`src/rtl/ex_mem_stage_pkg.sv`:
```
// Shared definitions for the EX/MEM stage: exception codes, mem_op field layout and size encodings.
package ex_mem_stage_pkg;

  localparam logic [4:0] EXC_ADEL = 5'h04;
  localparam logic [4:0] EXC_ADES = 5'h05;
  localparam logic [4:0] EXC_OV   = 5'h0C;
  localparam logic [4:0] EXC_TR   = 5'h0D;

  localparam int MEMOP_STORE = 3;
  localparam int MEMOP_LOAD  = 2;

  typedef enum logic [1:0] {
    SIZE_BYTE = 2'b00,
    SIZE_HALF = 2'b01,
    SIZE_WORD = 2'b10
  } mem_size_e;

  function automatic logic is_mem_op(input logic [3:0] op);
    return op[MEMOP_STORE] | op[MEMOP_LOAD];
  endfunction

endpackage

```
`src/rtl/ex_mem_stage_store_lane_gen.sv`:
```
// Byte-strobe / lane-replication generator for data-memory requests.
// MEM_ALIGN_CHECK_EN enables reporting of misaligned half/word accesses.
module ex_mem_stage_store_lane_gen
  import ex_mem_stage_pkg::*;
(
  input  logic        i_store,
  input  logic [1:0]  i_size,
  input  logic [1:0]  i_addr_lo,
  input  logic [31:0] i_data,
  output logic [3:0]  o_wstrb,
  output logic [31:0] o_wdata,
  output logic        o_misaligned
);

  logic [3:0] w_strb;

  always_comb begin
    w_strb       = 4'b1111;
    o_wdata      = i_data;
    o_misaligned = 1'b0;
    case (i_size)
      SIZE_BYTE: begin
        w_strb  = 4'b0001 << i_addr_lo;
        o_wdata = {4{i_data[7:0]}};
      end
      SIZE_HALF: begin
        w_strb  = i_addr_lo[1] ? 4'b1100 : 4'b0011;
        o_wdata = {2{i_data[15:0]}};
`ifdef MEM_ALIGN_CHECK_EN
        o_misaligned = i_addr_lo[0];
`endif
      end
      default: begin
`ifdef MEM_ALIGN_CHECK_EN
        o_misaligned = |i_addr_lo;
`endif
      end
    endcase
    // Loads never write, so they present an all-zero strobe.
    o_wstrb = i_store ? w_strb : 4'b0000;
  end

endmodule

```
`src/rtl/ex_mem_stage.sv`:
```
// EX/MEM pipeline register: exception resolution, data-memory request issue, WB handoff.
// Alignment exceptions are produced only when MEM_ALIGN_CHECK_EN is defined.
module ex_mem_stage
  import ex_mem_stage_pkg::*;
(
  input  logic        clk,
  input  logic        resetn,
  input  logic        flush,
  input  logic        ex_valid,
  output logic        ex_allowin,
  input  logic [31:0] ex_pc,
  input  logic [31:0] ex_result,
  input  logic [31:0] ex_addr,
  input  logic        ex_overflow,
  input  logic        ex_trap,
  input  logic [3:0]  ex_mem_op,
  input  logic [31:0] ex_store_data,
  input  logic [4:0]  ex_dest,
  input  logic        ex_wen,
  input  logic        ex_exc,
  input  logic [4:0]  ex_exccode,
  output logic        data_req,
  output logic        data_wr,
  output logic [3:0]  data_wstrb,
  output logic [31:0] data_addr,
  output logic [31:0] data_wdata,
  input  logic        data_addr_ok,
  input  logic        wb_allowin,
  output logic        mem_to_wb_valid,
  output logic [31:0] mem_pc,
  output logic [31:0] mem_result,
  output logic [4:0]  mem_dest,
  output logic        mem_wen,
  output logic [3:0]  mem_mem_op,
  output logic        mem_exc,
  output logic [4:0]  mem_exccode,
  output logic [31:0] mem_badvaddr,
  output logic        exc_pending
);

  logic        r_mem_valid, r_req_sent, r_exc_block;
  logic [31:0] r_pc, r_result, r_addr, r_wdata, r_badvaddr;
  logic [4:0]  r_dest, r_exccode;
  logic        r_wen, r_exc;
  logic [3:0]  r_mem_op, r_wstrb;

  logic [3:0]  w_wstrb;
  logic [31:0] w_wdata, w_badvaddr;
  logic        w_misaligned, w_ade, w_exc_any, w_memop, w_ready_go, w_capture;
  logic [4:0]  w_exccode;

  ex_mem_stage_store_lane_gen u_lane_gen (
    .i_store      (ex_mem_op[MEMOP_STORE]),
    .i_size       (ex_mem_op[1:0]),
    .i_addr_lo    (ex_addr[1:0]),
    .i_data       (ex_store_data),
    .o_wstrb      (w_wstrb),
    .o_wdata      (w_wdata),
    .o_misaligned (w_misaligned)
  );

  assign w_ade = is_mem_op(ex_mem_op) & w_misaligned;

  // Priority: upstream exception > overflow > trap > address error.
  always_comb begin
    w_exc_any  = 1'b1;
    w_exccode  = 5'd0;
    w_badvaddr = 32'd0;
    if (ex_exc) begin
      w_exccode = ex_exccode;
    end else if (ex_overflow) begin
      w_exccode = EXC_OV;
    end else if (ex_trap) begin
      w_exccode = EXC_TR;
    end else if (w_ade) begin
      w_exccode  = ex_mem_op[MEMOP_STORE] ? EXC_ADES : EXC_ADEL;
      w_badvaddr = ex_addr;
    end else begin
      w_exc_any = 1'b0;
    end
  end

  assign w_memop    = is_mem_op(r_mem_op);
  assign data_req   = r_mem_valid & w_memop & ~r_exc & ~r_exc_block & ~r_req_sent & ~flush;
  assign w_ready_go = ~w_memop | r_exc | r_exc_block | r_req_sent | (data_req & data_addr_ok);
  assign ex_allowin = ~r_mem_valid | (w_ready_go & wb_allowin);
  assign w_capture  = ex_valid & ex_allowin & ~flush;

  always_ff @(posedge clk or negedge resetn) begin
    if (!resetn) begin
      r_mem_valid <= 1'b0;
      r_req_sent  <= 1'b0;
      r_exc_block <= 1'b0;
    end else if (flush) begin
      r_mem_valid <= 1'b0;
      r_req_sent  <= 1'b0;
      r_exc_block <= 1'b0;
    end else begin
      if (ex_allowin) r_mem_valid <= ex_valid;
      if (w_capture) begin
        r_req_sent <= 1'b0;
        if (w_exc_any) r_exc_block <= 1'b1;
      end else if (data_req & data_addr_ok) begin
        r_req_sent <= 1'b1;
      end
    end
  end

  always_ff @(posedge clk or negedge resetn) begin
    if (!resetn) begin
      r_pc       <= 32'd0;
      r_result   <= 32'd0;
      r_addr     <= 32'd0;
      r_wdata    <= 32'd0;
      r_badvaddr <= 32'd0;
      r_dest     <= 5'd0;
      r_exccode  <= 5'd0;
      r_wen      <= 1'b0;
      r_exc      <= 1'b0;
      r_mem_op   <= 4'd0;
      r_wstrb    <= 4'd0;
    end else if (w_capture) begin
      r_pc       <= ex_pc;
      r_result   <= ex_result;
      r_addr     <= ex_addr;
      r_wdata    <= w_wdata;
      r_badvaddr <= w_badvaddr;
      r_dest     <= ex_dest;
      r_exccode  <= w_exccode;
      r_wen      <= ex_wen & ~w_exc_any;
      r_exc      <= w_exc_any;
      r_mem_op   <= ex_mem_op;
      r_wstrb    <= w_wstrb;
    end
  end

  assign data_wr         = r_mem_op[MEMOP_STORE];
  assign data_wstrb      = r_wstrb;
  assign data_addr       = r_addr;
  assign data_wdata      = r_wdata;
  assign mem_to_wb_valid = r_mem_valid & w_ready_go;
  assign mem_pc          = r_pc;
  assign mem_result      = r_result;
  assign mem_dest        = r_dest;
  // Instructions behind a latched exception must not write the register file.
  assign mem_wen         = r_wen & ~r_exc_block;
  assign mem_mem_op      = r_mem_op;
  assign mem_exc         = r_exc;
  assign mem_exccode     = r_exccode;
  assign mem_badvaddr    = r_badvaddr;
  assign exc_pending     = r_exc_block;

endmodule

```
`config.mk`:
```
export PLATFORM = asap7
export DESIGN_NAME = ex_mem_stage
export DESIGN_NICKNAME = d
export VERILOG_FILES = /design/src/rtl/ex_mem_stage_pkg.sv /design/src/rtl/ex_mem_stage_store_lane_gen.sv /design/src/rtl/ex_mem_stage.sv
export SDC_FILE = /design/constraint.sdc
export NUM_CORES = 1
export LEC_CHECK = 0
export ABC_AREA = 1
export ABC_CLOCK_PERIOD_IN_PS = 360
export BUFFER_PORTS_ARGS = -buffer_cell BUFx2_ASAP7_75t_R
export CAP_MARGIN = 20
export CORE_ASPECT_RATIO = 1.4
export CORE_MARGIN = 1.5
export CORE_UTILIZATION = 39
export CORNER = BC
export CTS_CLUSTER_SIZE = 30
export DETAILED_ROUTE_END_ITERATION = 8
export PLACE_DENSITY_LB_ADDON = 0.15
export SYNTH_ARGS = -nofsm -noshare
export SYNTH_HDL_FRONTEND = slang
export SYNTH_HIERARCHICAL = 1
export SYNTH_MINIMUM_KEEP_SIZE = 0
export SYNTH_SLANG_ARGS = --single-unit
```
`constraint.sdc`:
```
# times in ps, capacitances in fF
create_clock -name clk -period 360 [get_ports clk]
set_clock_uncertainty 10 [all_clocks]
set_input_delay 36 -clock clk [delete_from_list [all_inputs] [get_ports clk]]
set_output_delay 36 -clock clk [all_outputs]
set_load 2 [all_outputs]
```
==> results.toml, run 1 <==
[finish]
layout-drive-gt1-share_pct = 49.3
final_area_um2 = 247
fillCellCount = 2482
antenna_cells = 0
nets = 2082
syn2layout_area_growth_pct = 31.2
multiInputGateArea_um2 = 97.5
register_area_um2 = 69.4

[routing]
dr.pass1.iters = 4
m2Wirelength_um = 1720
drt_iter0_markers = 164
ant_nets = 0
drc = 0
wl_um = 4680
m3_length_um = 2270
vias = 13100
wl_m4_um = 480
wl_per_cell_um = 2.20
drt-vias-per-instance = 6.13

[synth]
postSynthCellCount = 1159
netlist_top_cells_area = "DFFASRHQNx1 (37%), NAND3x2 (12%), OAI21x1 (12%), NAND2x2 (11%), NAND3x1 (8.8%)"
synth.distinct_cells = 29
synth_area_um2 = 189
syn_avg_cell_area_um2 = 0.163
synth.most_common_cell = "INVx1"
yosysSeqAreaShare_pct = 36.8
synth_common_cells = "INVx1 (201), OAI21x1 (193), DFFASRHQNx1 (183)"
synth_top_area_share_pct = 36.8
synth_warnings = 33
yosys_most_used_dff = "DFFASRHQNx1"
ys_seq_elements = 183
async_flop_share_pct = 100
yosysTopAreaCell = "DFFASRHQNx1"

[run]
timing.max_cap.violations = 0

[cts]
cts_max_level = 4
cts_hold_buf = 273
clkLatencyLatePin_ps = 66
clock-root-buffer = "BUFx8"
clk_pin_slew_worst_paths_ps = 11
cts-buffers-inserted = 17
clk_path_buf_depth = 2
numClockSinks = 183
post-cts-setup-buffers = 0
postCtsResizedCells = 0
cts_tree = "built"

[setup_path]
worstPathMaxFanout = 61
critPathMaxStageDelay_ps = 45
rr_worst_depth = 7
r2r-start = "mem_mem_op[3]$_DFFE_PN0P_"
end_kind = "register"
path_cells = "AND2x4, NOR2x2, OAI21x1, AOI21x1, BUFx6f, OAI21x1, NAND2x2"
reg2reg_to = "data_wdata[15]$_DFFE_PN0P_"
start_kind = "register"
worst_ep_required_time_ps = 398
crit_arrival_ps = 306
critPathKind = "register to register"
slowest_stage = "DFFASRHQNx1"
critPathMostFrequentCell = "OAI21x1"
r2r_slack_ps = 92

[timing]
hold_viol_final = 0
min_period_ps = 268
worst_pin_slew_ps = 223
rsz0062_at_grt = "no"
setup_slack_ps = 91.9
drv_slew = 0
setup_viol = 0
slew_headroom_pct = 30.3
setup_tns_ps = 0
post-route-period-util_pct = 74.5
fmax_ghz = 3.73

[placement]
gp_congestion = 0.562
detailed_place_hpwl_um = 3340
place_ws_ps = 97.8
place_area_um2 = 218
io_buffers = 336

[power]
vdd_drop_max_uv = 5760
power_density_nw_per_um2 = 10000
p_leak_nw = 132

[global_route]
grt_usage_pct = 9.13
overflow = 0
grt_pass1_wl_um = 7170
grt_max_degree = 63
grt_pass1_vias = 12600

[floorplan]
core_um2 = 475
start_util_pct = 39.7
io_pins = 337
die-height_um = 29.0
rows = 95
dieArea_um2 = 626
die_w_um = 21.6

[hold_path]
hp-start = "ex_dest[1]"
min_to = "mem_dest[1]$_DFFE_PN0P_"
min_path_type = "input pin to register"
hold_depth = 5

[outcome]
status = "completed"
[cells in the final DEF (no fill, tap or decap), types with 4 or more instances in the layout]
| cell type | Yosys | layout |
|---|---|---|
| BUFx3 | 20 | 11 |
| INVx1 | 201 | 201 |
| NAND2x1 | 57 | 57 |
| AND2x2 | 19 | 18 |
| NOR2x1 | 4 | 4 |
| INVx4 | 0 | 4 |
| NOR2x2 | 4 | 4 |
| BUFx6f | 7 | 23 |
| AOI21x1 | 14 | 14 |
| BUFx2 | 34 | 635 |
| DFFASRHQNx1 | 183 | 183 |
| AND3x1 | 33 | 33 |
| NAND3x2 | 78 | 78 |
| TIEHIx1 | 1 | 183 |
| BUFx16f | 0 | 16 |
| BUFx8 | 0 | 7 |
| NAND2x2 | 148 | 148 |
| NAND3x1 | 103 | 103 |
| AO21x1 | 11 | 11 |
| OAI21x1 | 193 | 193 |
[flip-flops by register name, summed over array words and instances (netlist names)]
signal / cells
data_addr: 32
data_wdata: 32
mem_badvaddr: 32
mem_pc: 32
mem_result: 32
mem_dest: 5
mem_exccode: 5
data_wstrb: 4
mem_mem_op: 4
exc_pending: 1
mem_exc: 1
r_mem_valid: 1
r_req_sent: 1
r_wen: 1
[routing by layer]
metal | part of all wire (%) | track usage (%) | up-vias
M1 | - | - | 4914
M6 | 0 | 0 | 0
M5 | 4.4 | 2.72 | 4
M2 | 37 | 19.8 | 7356
M7 | 0 | 0 | -
M3 | 49 | 18.1 | 644
M4 | 10 | 4.15 | 159
[cell families (layout without fill, tap and decap cells)]
family	after synthesis	after routing	share of synthesized area [%]
DFF	183	183	36.8
other	2	184	0.0464
and+or+nand+nor	447	447	37.9
buffers and inverters	303	905	11.5
AOI/OAI and AO/OA	224	224	13.8
[power by group]
group / internal, mW / switching [mW]
sequential: 0.706 / 0.0305
combinational: 0.348 / 0.529
clock: 0.532 / 0.340
total: 1.59 / 0.900
[worst max path at each step]
stage | slack [ps] | start | endpoint | cells after the start
4_1_cts | 95 | r_mem_valid$_DFFE_PN0P_ | data_wdata[15]$_DFFE_PN0P_ | 7
5_1_grt | 82 | r_mem_valid$_DFFE_PN0P_ | data_wdata[20]$_DFFE_PN0P_ | 7
3_3_place_gp | 97 | flush | mem_result[14]$_DFFE_PN0P_ | 7
2_1_floorplan | 163 | r_mem_valid$_DFFE_PN0P_ | mem_badvaddr[9]$_DFFE_PN0P_ | 9
6_report | 92 | mem_mem_op[3]$_DFFE_PN0P_ | data_wdata[15]$_DFFE_PN0P_ | 7
3_5_place_dp | 98 | flush | mem_result[24]$_DFFE_PN0P_ | 7
[critical path: cells and delay by family, from the launching register on]
family,cells,cell delay (ps)
DFF,1,45
and+or+nand+nor,3,45
AOI/OAI and AO/OA,3,53
buffers and inverters,1,25
[per-stage QoR]
| step | hold WS, ps | utilization, % | total power [mW] | instances |
|---|---|---|---|---|
| after detailed placement | 35.3 | 45.9 | 1.56 | 1801 |
| after CTS | 0.00906 | 51.7 | 2.50 | 2106 |
| final | 2.15 | 52.1 | 2.49 | 2133 |
| after global routing | 0.0115 | 52.1 | 2.57 | 2133 |
| after global placement | 35.1 | 45.9 | 1.56 | 1801 |
| after floorplan | 9.10 | - | 1.34 | 1341 |
[cell type report]
class / count / area share (%)
multi-input cells: 671 / 39.4
flip-flops and latches: 183 / 28.0
inverters: 203 / 3.62
clock inverters: 8 / 0.283
clock buffers: 24 / 2.66
tie cells: 184 / 3.25
well taps: 190 / 2.24
repair buffers: 670 / 20.5
Power figures use the tool's default switching activity.
==> run 2, diff against run 1 <==
- ABC_CLOCK_PERIOD_IN_PS: 360 -> 230
- clock period: 360 -> 230 ps (I/O delays scaled with it)
==> run 2 against run 1 <==
Against the previous run:
- clock power is 55% higher
- cell count grew 8.3%
- non-clock buffer count grew 178
==> results.toml, run 2 (same netlist as run 1, synthesis figures left out) <==
[outcome]
status = "completed"

[cts]
cts_max_level = 4
clock-root-buffer = "BUFx8"
clkLatencyLatePin_ps = 61
clk_pin_slew_worst_paths_ps = 12
clk_path_buf_depth = 2
cts-buffers-inserted = 17
numClockSinks = 183
cts_tree = "built"

[routing]
wl_um = 4990
drt_iter0_markers = 189
drt-vias-per-instance = 6.05
wl_per_cell_um = 2.16
m2Wirelength_um = 1790
vias = 14000
m3_length_um = 2520
ant_nets = 0
wl_m4_um = 494
dr.pass1.iters = 4
drc = 0

[setup_path]
r2r_slack_ps = 6
worstPathMaxFanout = 17
crit_arrival_ps = 259
crit_end = "mem_result[2]$_DFFE_PN0P_"
r2r-start = "r_mem_valid$_DFFE_PN0P_"
start_kind = "register"
worst_ep_required_time_ps = 265
reg2reg_to = "mem_result[2]$_DFFE_PN0P_"
end_kind = "register"
worstSetupStartpoint = "r_mem_valid$_DFFE_PN0P_"
rr_worst_depth = 7
critPathKind = "register to register"

[global_route]
grt_pass1_vias = 13600
grt_pass1_wl_um = 7540
grt_max_degree = 49
overflow = 0
grt_usage_pct = 9.57

[timing]
setup_tns_ps = 0
whs_ps = 2.20
fmax_ghz = 4.46
drv_slew = 0
hold_viol_final = 0
worst_pin_slew_ps = 191
min_period_ps = 224
setup_viol = 0
post-route-period-util_pct = 97.4
setup_slack_ps = 5.95
slew_headroom_pct = 40.3

[hold_path]
min_path_type = "input pin to register"

[power]
power_density_nw_per_um2 = 15100
vdd_drop_max_uv = 8230
p_total_mw = 3.97
p_seq_share_pct = 29.1
p_int_mw = 2.53
power_frac_comb_pct = 36.8
swShare_pct = 36.1
clkPwrFrac_pct = 34.1
p_leak_nw = 143
p_switching_mw = 1.43

[floorplan]
start_util_pct = 39.7
die_w_um = 21.6
die-height_um = 29.0
core_um2 = 475
dieArea_um2 = 626
io_pins = 337
rows = 95

[run]
timing.max_cap.violations = 0

[finish]
final_cell_mix = "BUFx2 (777), INVx1 (201), OAI21x1 (193)"
layout-drive-gt1-share_pct = 53.5
final_common_cell = "BUFx2"
final_area_um2 = 262
instances_no_fill = 2311
nets = 2260
antenna_cells = 0
syn2layout_area_growth_pct = 39.1
finish.utilization_pct = 55.2

[placement]
detailed_place_hpwl_um = 3560
place_ws_ps = 7.04
dp_cells = 1836
gp_congestion = 0.576
io_buffers = 336
place_area_um2 = 222
==> run 2: metal layers <==
metal / GRT usage (%) / vias up / part of all wire (%)
M5: 2.72 / 0 / 3.7
M3: 19.9 / 715 / 50
M6: 0 / 0 / 0
M4: 3.82 / 172 / 9.9
M2: 20.3 / 7822 / 36
M1: - / 5271 / -
M7: 0 / - / 0
==> run 2: worst max-delay path, cell delays in order, from the launching register on <==
cell and delay (ps):
DFFASRHQNx1 52, NOR2x2 16, AOI211x1 22, OAI21x1 21, BUFx10 28, BUFx6f 24
NAND3x1 14, NAND2x2 9
==> run 2: how the worst min path moves through the flow <==
stage | startpoint | depth (start not counted) | endpoint | slack, ps
after floorplan | resetn | 0 | data_addr[0]$_DFFE_PN0P_ | -4
after global placement | resetn | 1 | mem_result[19]$_DFFE_PN0P_ | 23
after CTS | ex_pc[30] | 5 | mem_pc[30]$_DFFE_PN0P_ | -12
final | ex_store_data[7] | 5 | data_wdata[7]$_DFFE_PN0P_ | 2
after detailed placement | resetn | 1 | mem_result[19]$_DFFE_PN0P_ | 24
after global routing | ex_store_data[5] | 5 | data_wdata[5]$_DFFE_PN0P_ | 0.01
==> run 2: power groups by stage <==
stage | Clock (mW) | Combinational (mW) | Sequential (mW)
2_1_floorplan | 0 | 0.935 | 1.17
6_report | 1.35 | 1.46 | 1.15
5_1_grt | 1.41 | 1.53 | 1.16
3_3_place_gp | 0 | 1.29 | 1.17
4_1_cts | 1.38 | 1.44 | 1.15
3_5_place_dp | 0 | 1.30 | 1.17
==> run 2: layout make-up <==
cell class / instances / area (µm²)
clock buffer: 25 / 6.56
clock inverter: 7 / 0.875
fill: 2437 / 213
inverter: 203 / 8.97
multi-input combinational: 671 / 97.5
sequential: 183 / 69.4
tap: 190 / 5.54
tie: 184 / 8.05
timing repair buffer: 848 / 65.5
==> run 2: timing repair <==
action | 4_1_cts | 5_1_grt
hold buffers | 374 | 66
hold endpoints to repair | 184 | 65
setup endpoints to repair | 0 | 99
gates resized for setup | 0 | 5
setup buffers | 0 | 3
==> run 3, diff against run 2 <==
- SYNTH_HIERARCHICAL: 1 -> unset
- SYNTH_MINIMUM_KEEP_SIZE: 0 -> unset
==> run 3 against run 2 <==
Against the previous run:
- count of clock-buffer cells in the layout is the same
- first-iteration DRC count shrank 1.1%
- routed wire length shrank 23%
==> results.toml, run 3 <==
[outcome]
status = "completed"

[timing]
slew_headroom_pct = 55.9
min_period_ps = 226
worst_pin_slew_ps = 141
post-route-period-util_pct = 98.5
drv_slew = 0
hold_viol_final = 0
setup_viol = 0
fmax_ghz = 4.42
setup_slack_ps = 3.51
rsz0062_at_grt = "yes"

[synth]
async_flop_share_pct = 100
yosysTopAreaCell = "DFFASRHQNx1"
yosys_most_used_dff = "DFFASRHQNx1"
ys_seq_elements = 151
synth_top_area_share_pct = 42.0
synth_area_um2 = 136
synth.distinct_cells = 24
synth.most_common_cell = "INVx1"
netlist_top_cells_area = "DFFASRHQNx1 (42%), NAND3x1 (18%), OAI21x1 (13%), NAND2x1 (9.8%), INVx1 (5.3%)"
yosysSeqAreaShare_pct = 42.0
postSynthCellCount = 958
synth_common_cells = "INVx1 (165), NAND2x1 (153), OAI21x1 (153)"
syn_avg_cell_area_um2 = 0.142
synth_warnings = 1

[routing]
drt_iter0_markers = 187
drc = 0
wl_um = 3850
dr.pass1.iters = 4
wl_per_cell_um = 1.93
ant_nets = 0
vias = 11600
drt-vias-per-instance = 5.82

[setup_path]
end_kind = "register"
path_buf_inv = 4
cp_top_family = "buffers and inverters"
crit_arrival_ps = 262
start_kind = "register"
worst_ep_required_time_ps = 266
path_cells = "NOR2x2, AOI211x1, OAI21x1, BUFx6f, BUFx6f, NAND3x1, BUFx2, NAND2x1, BUFx2"
worstPathMaxFanout = 14
critPathKind = "register to register"
critPathMaxStageDelay_ps = 53
slowest_stage = "DFFASRHQNx1"

[finish]
final_cell_mix = "BUFx2 (702), INVx1 (165), NAND2x1 (153), OAI21x1 (153)"
final_area_um2 = 207
nets = 1976
final_common_cell = "BUFx2"
layout-drive-gt1-share_pct = 45.5
syn2layout_area_growth_pct = 51.8
finish.utilization_pct = 60.0
antenna_cells = 0
fillCellCount = 1815

[floorplan]
die_w_um = 18.8
dieArea_um2 = 472
io_pins = 337
core_um2 = 345
die-height_um = 25.1
start_util_pct = 39.5
rows = 81

[cts]
clk_path_buf_depth = 2
clock-root-buffer = "BUFx8"
clk_pin_slew_worst_paths_ps = 11
numClockSinks = 151
cts_max_level = 4
cts_tree = "built"
cts-buffers-inserted = 17
clkLatencyLatePin_ps = 59

[global_route]
grt_max_degree = 36
grt_usage_pct = 9.70
overflow = 0
grt_pass1_vias = 10900
grt_pass1_wl_um = 5860

[placement]
place_area_um2 = 169
gp_congestion = 0.535
place_ws_ps = 13.4
detailed_place_hpwl_um = 2770
io_buffers = 304

[power]
power_density_nw_per_um2 = 17300
p_leak_nw = 112
p_total_mw = 3.57
vdd_drop_max_uv = 8230

[hold_path]
min_path_type = "input pin to register"

[run]
timing.max_cap.violations = 0
-- run 3: cell types whose count changed after synthesis, sizes merged, moves of 7 or more --
cell / before / now
DFFASRHQN: 183 / 151
NAND2: 205 / 153
AND3: 33 / 6
AOI21: 14 / 4
OAI21: 193 / 153
NAND3: 181 / 149
AND2: 20 / 27
AO21: 11 / 22
INV: 203 / 166
-- run 3: path summary, 6_finish.rpt --
path                                            start                    endpoint  slack [ps]  cells past startpoint
min in group asynchronous                      resetn   data_addr[27]$_DFFE_PN0P_          12                      5
hold / removal                             ex_dest[2]     mem_dest[2]$_DFFE_PN0P_           2                      6
setup / recovery              r_mem_valid$_DFFE_PN0P_  mem_result[14]$_DFFE_PN0P_           4                      9
max in group asynchronous                      resetn   mem_result[4]$_DFFE_PN0P_         141                      5
hold reg to reg            data_wdata[21]$_DFFE_PN0P_  data_wdata[21]$_DFFE_PN0P_          35                      3
setup reg to reg              r_mem_valid$_DFFE_PN0P_  mem_result[14]$_DFFE_PN0P_           4                      9
-- run 3: per-stage QoR --
stage               cells  hold slack (ps)  setup TNS [ps]
floorplan            1139            -3.90               0
global placement     1559             25.3               0
detailed placement   1559             24.9               0
CTS                  1911            -30.2               0
global route         1999            0.209           -23.8
finish               1999             2.42               0
-- run 3: what timing repair did --
action                                 CTS  global route
hold buffers                           320            81
setup endpoints to repair                0            52
endpoints found under the hold margin  175            48
gates resized for setup                  0            10
setup buffers                            0             7
-- run 3: tightest hold or removal path, cell delays in order --
cell and delay (ps):
BUFx2 10, BUFx2 12, BUFx2 13, NAND3x1 9, BUFx2 12, NAND2x1 5
-- run 3: logic make-up after synthesis --
logic type / after synthesis / synth area share, %
simple gates: 351 / 30.5
buf+inv: 269 / 12.0
compound gates: 185 / 15.4
flops: 151 / 42.0
other cells: 2 / 0.0642
-- run 3: layer usage --
metal	vias to the layer above	routed length [µm]	share of wire, %	GRT usage (%)
M4	151	431	11	4.41
M6	0	0	0	0
M2	6296	1380	36	21.0
M7	-	0	0	0
M1	4511	-	-	-
M3	668	1910	50	19.6
M5	0	129	3.3	2.59
-- run 3: where the power goes --
group / internal (mW) / switching (mW)
clock: 0.893 / 0.468
sequential: 0.981 / 0.0468
combinational: 0.511 / 0.673
total: 2.39 / 1.19
-- run 3: area by class of cell --
cell class                      instances  area (µm²)  area share (%)
Clock buffer                           25        7.06            3.41
Clock inverter                          7       0.612           0.296
Inverter                              166        7.32            3.54
Multi-Input combinational cell        536        62.7            30.3
Sequential cell                       151        57.2            27.7
Tap cell                              162        4.72            2.28
Tie cell                              183        8.00            3.87
Timing Repair Buffer                  769        59.2            28.6
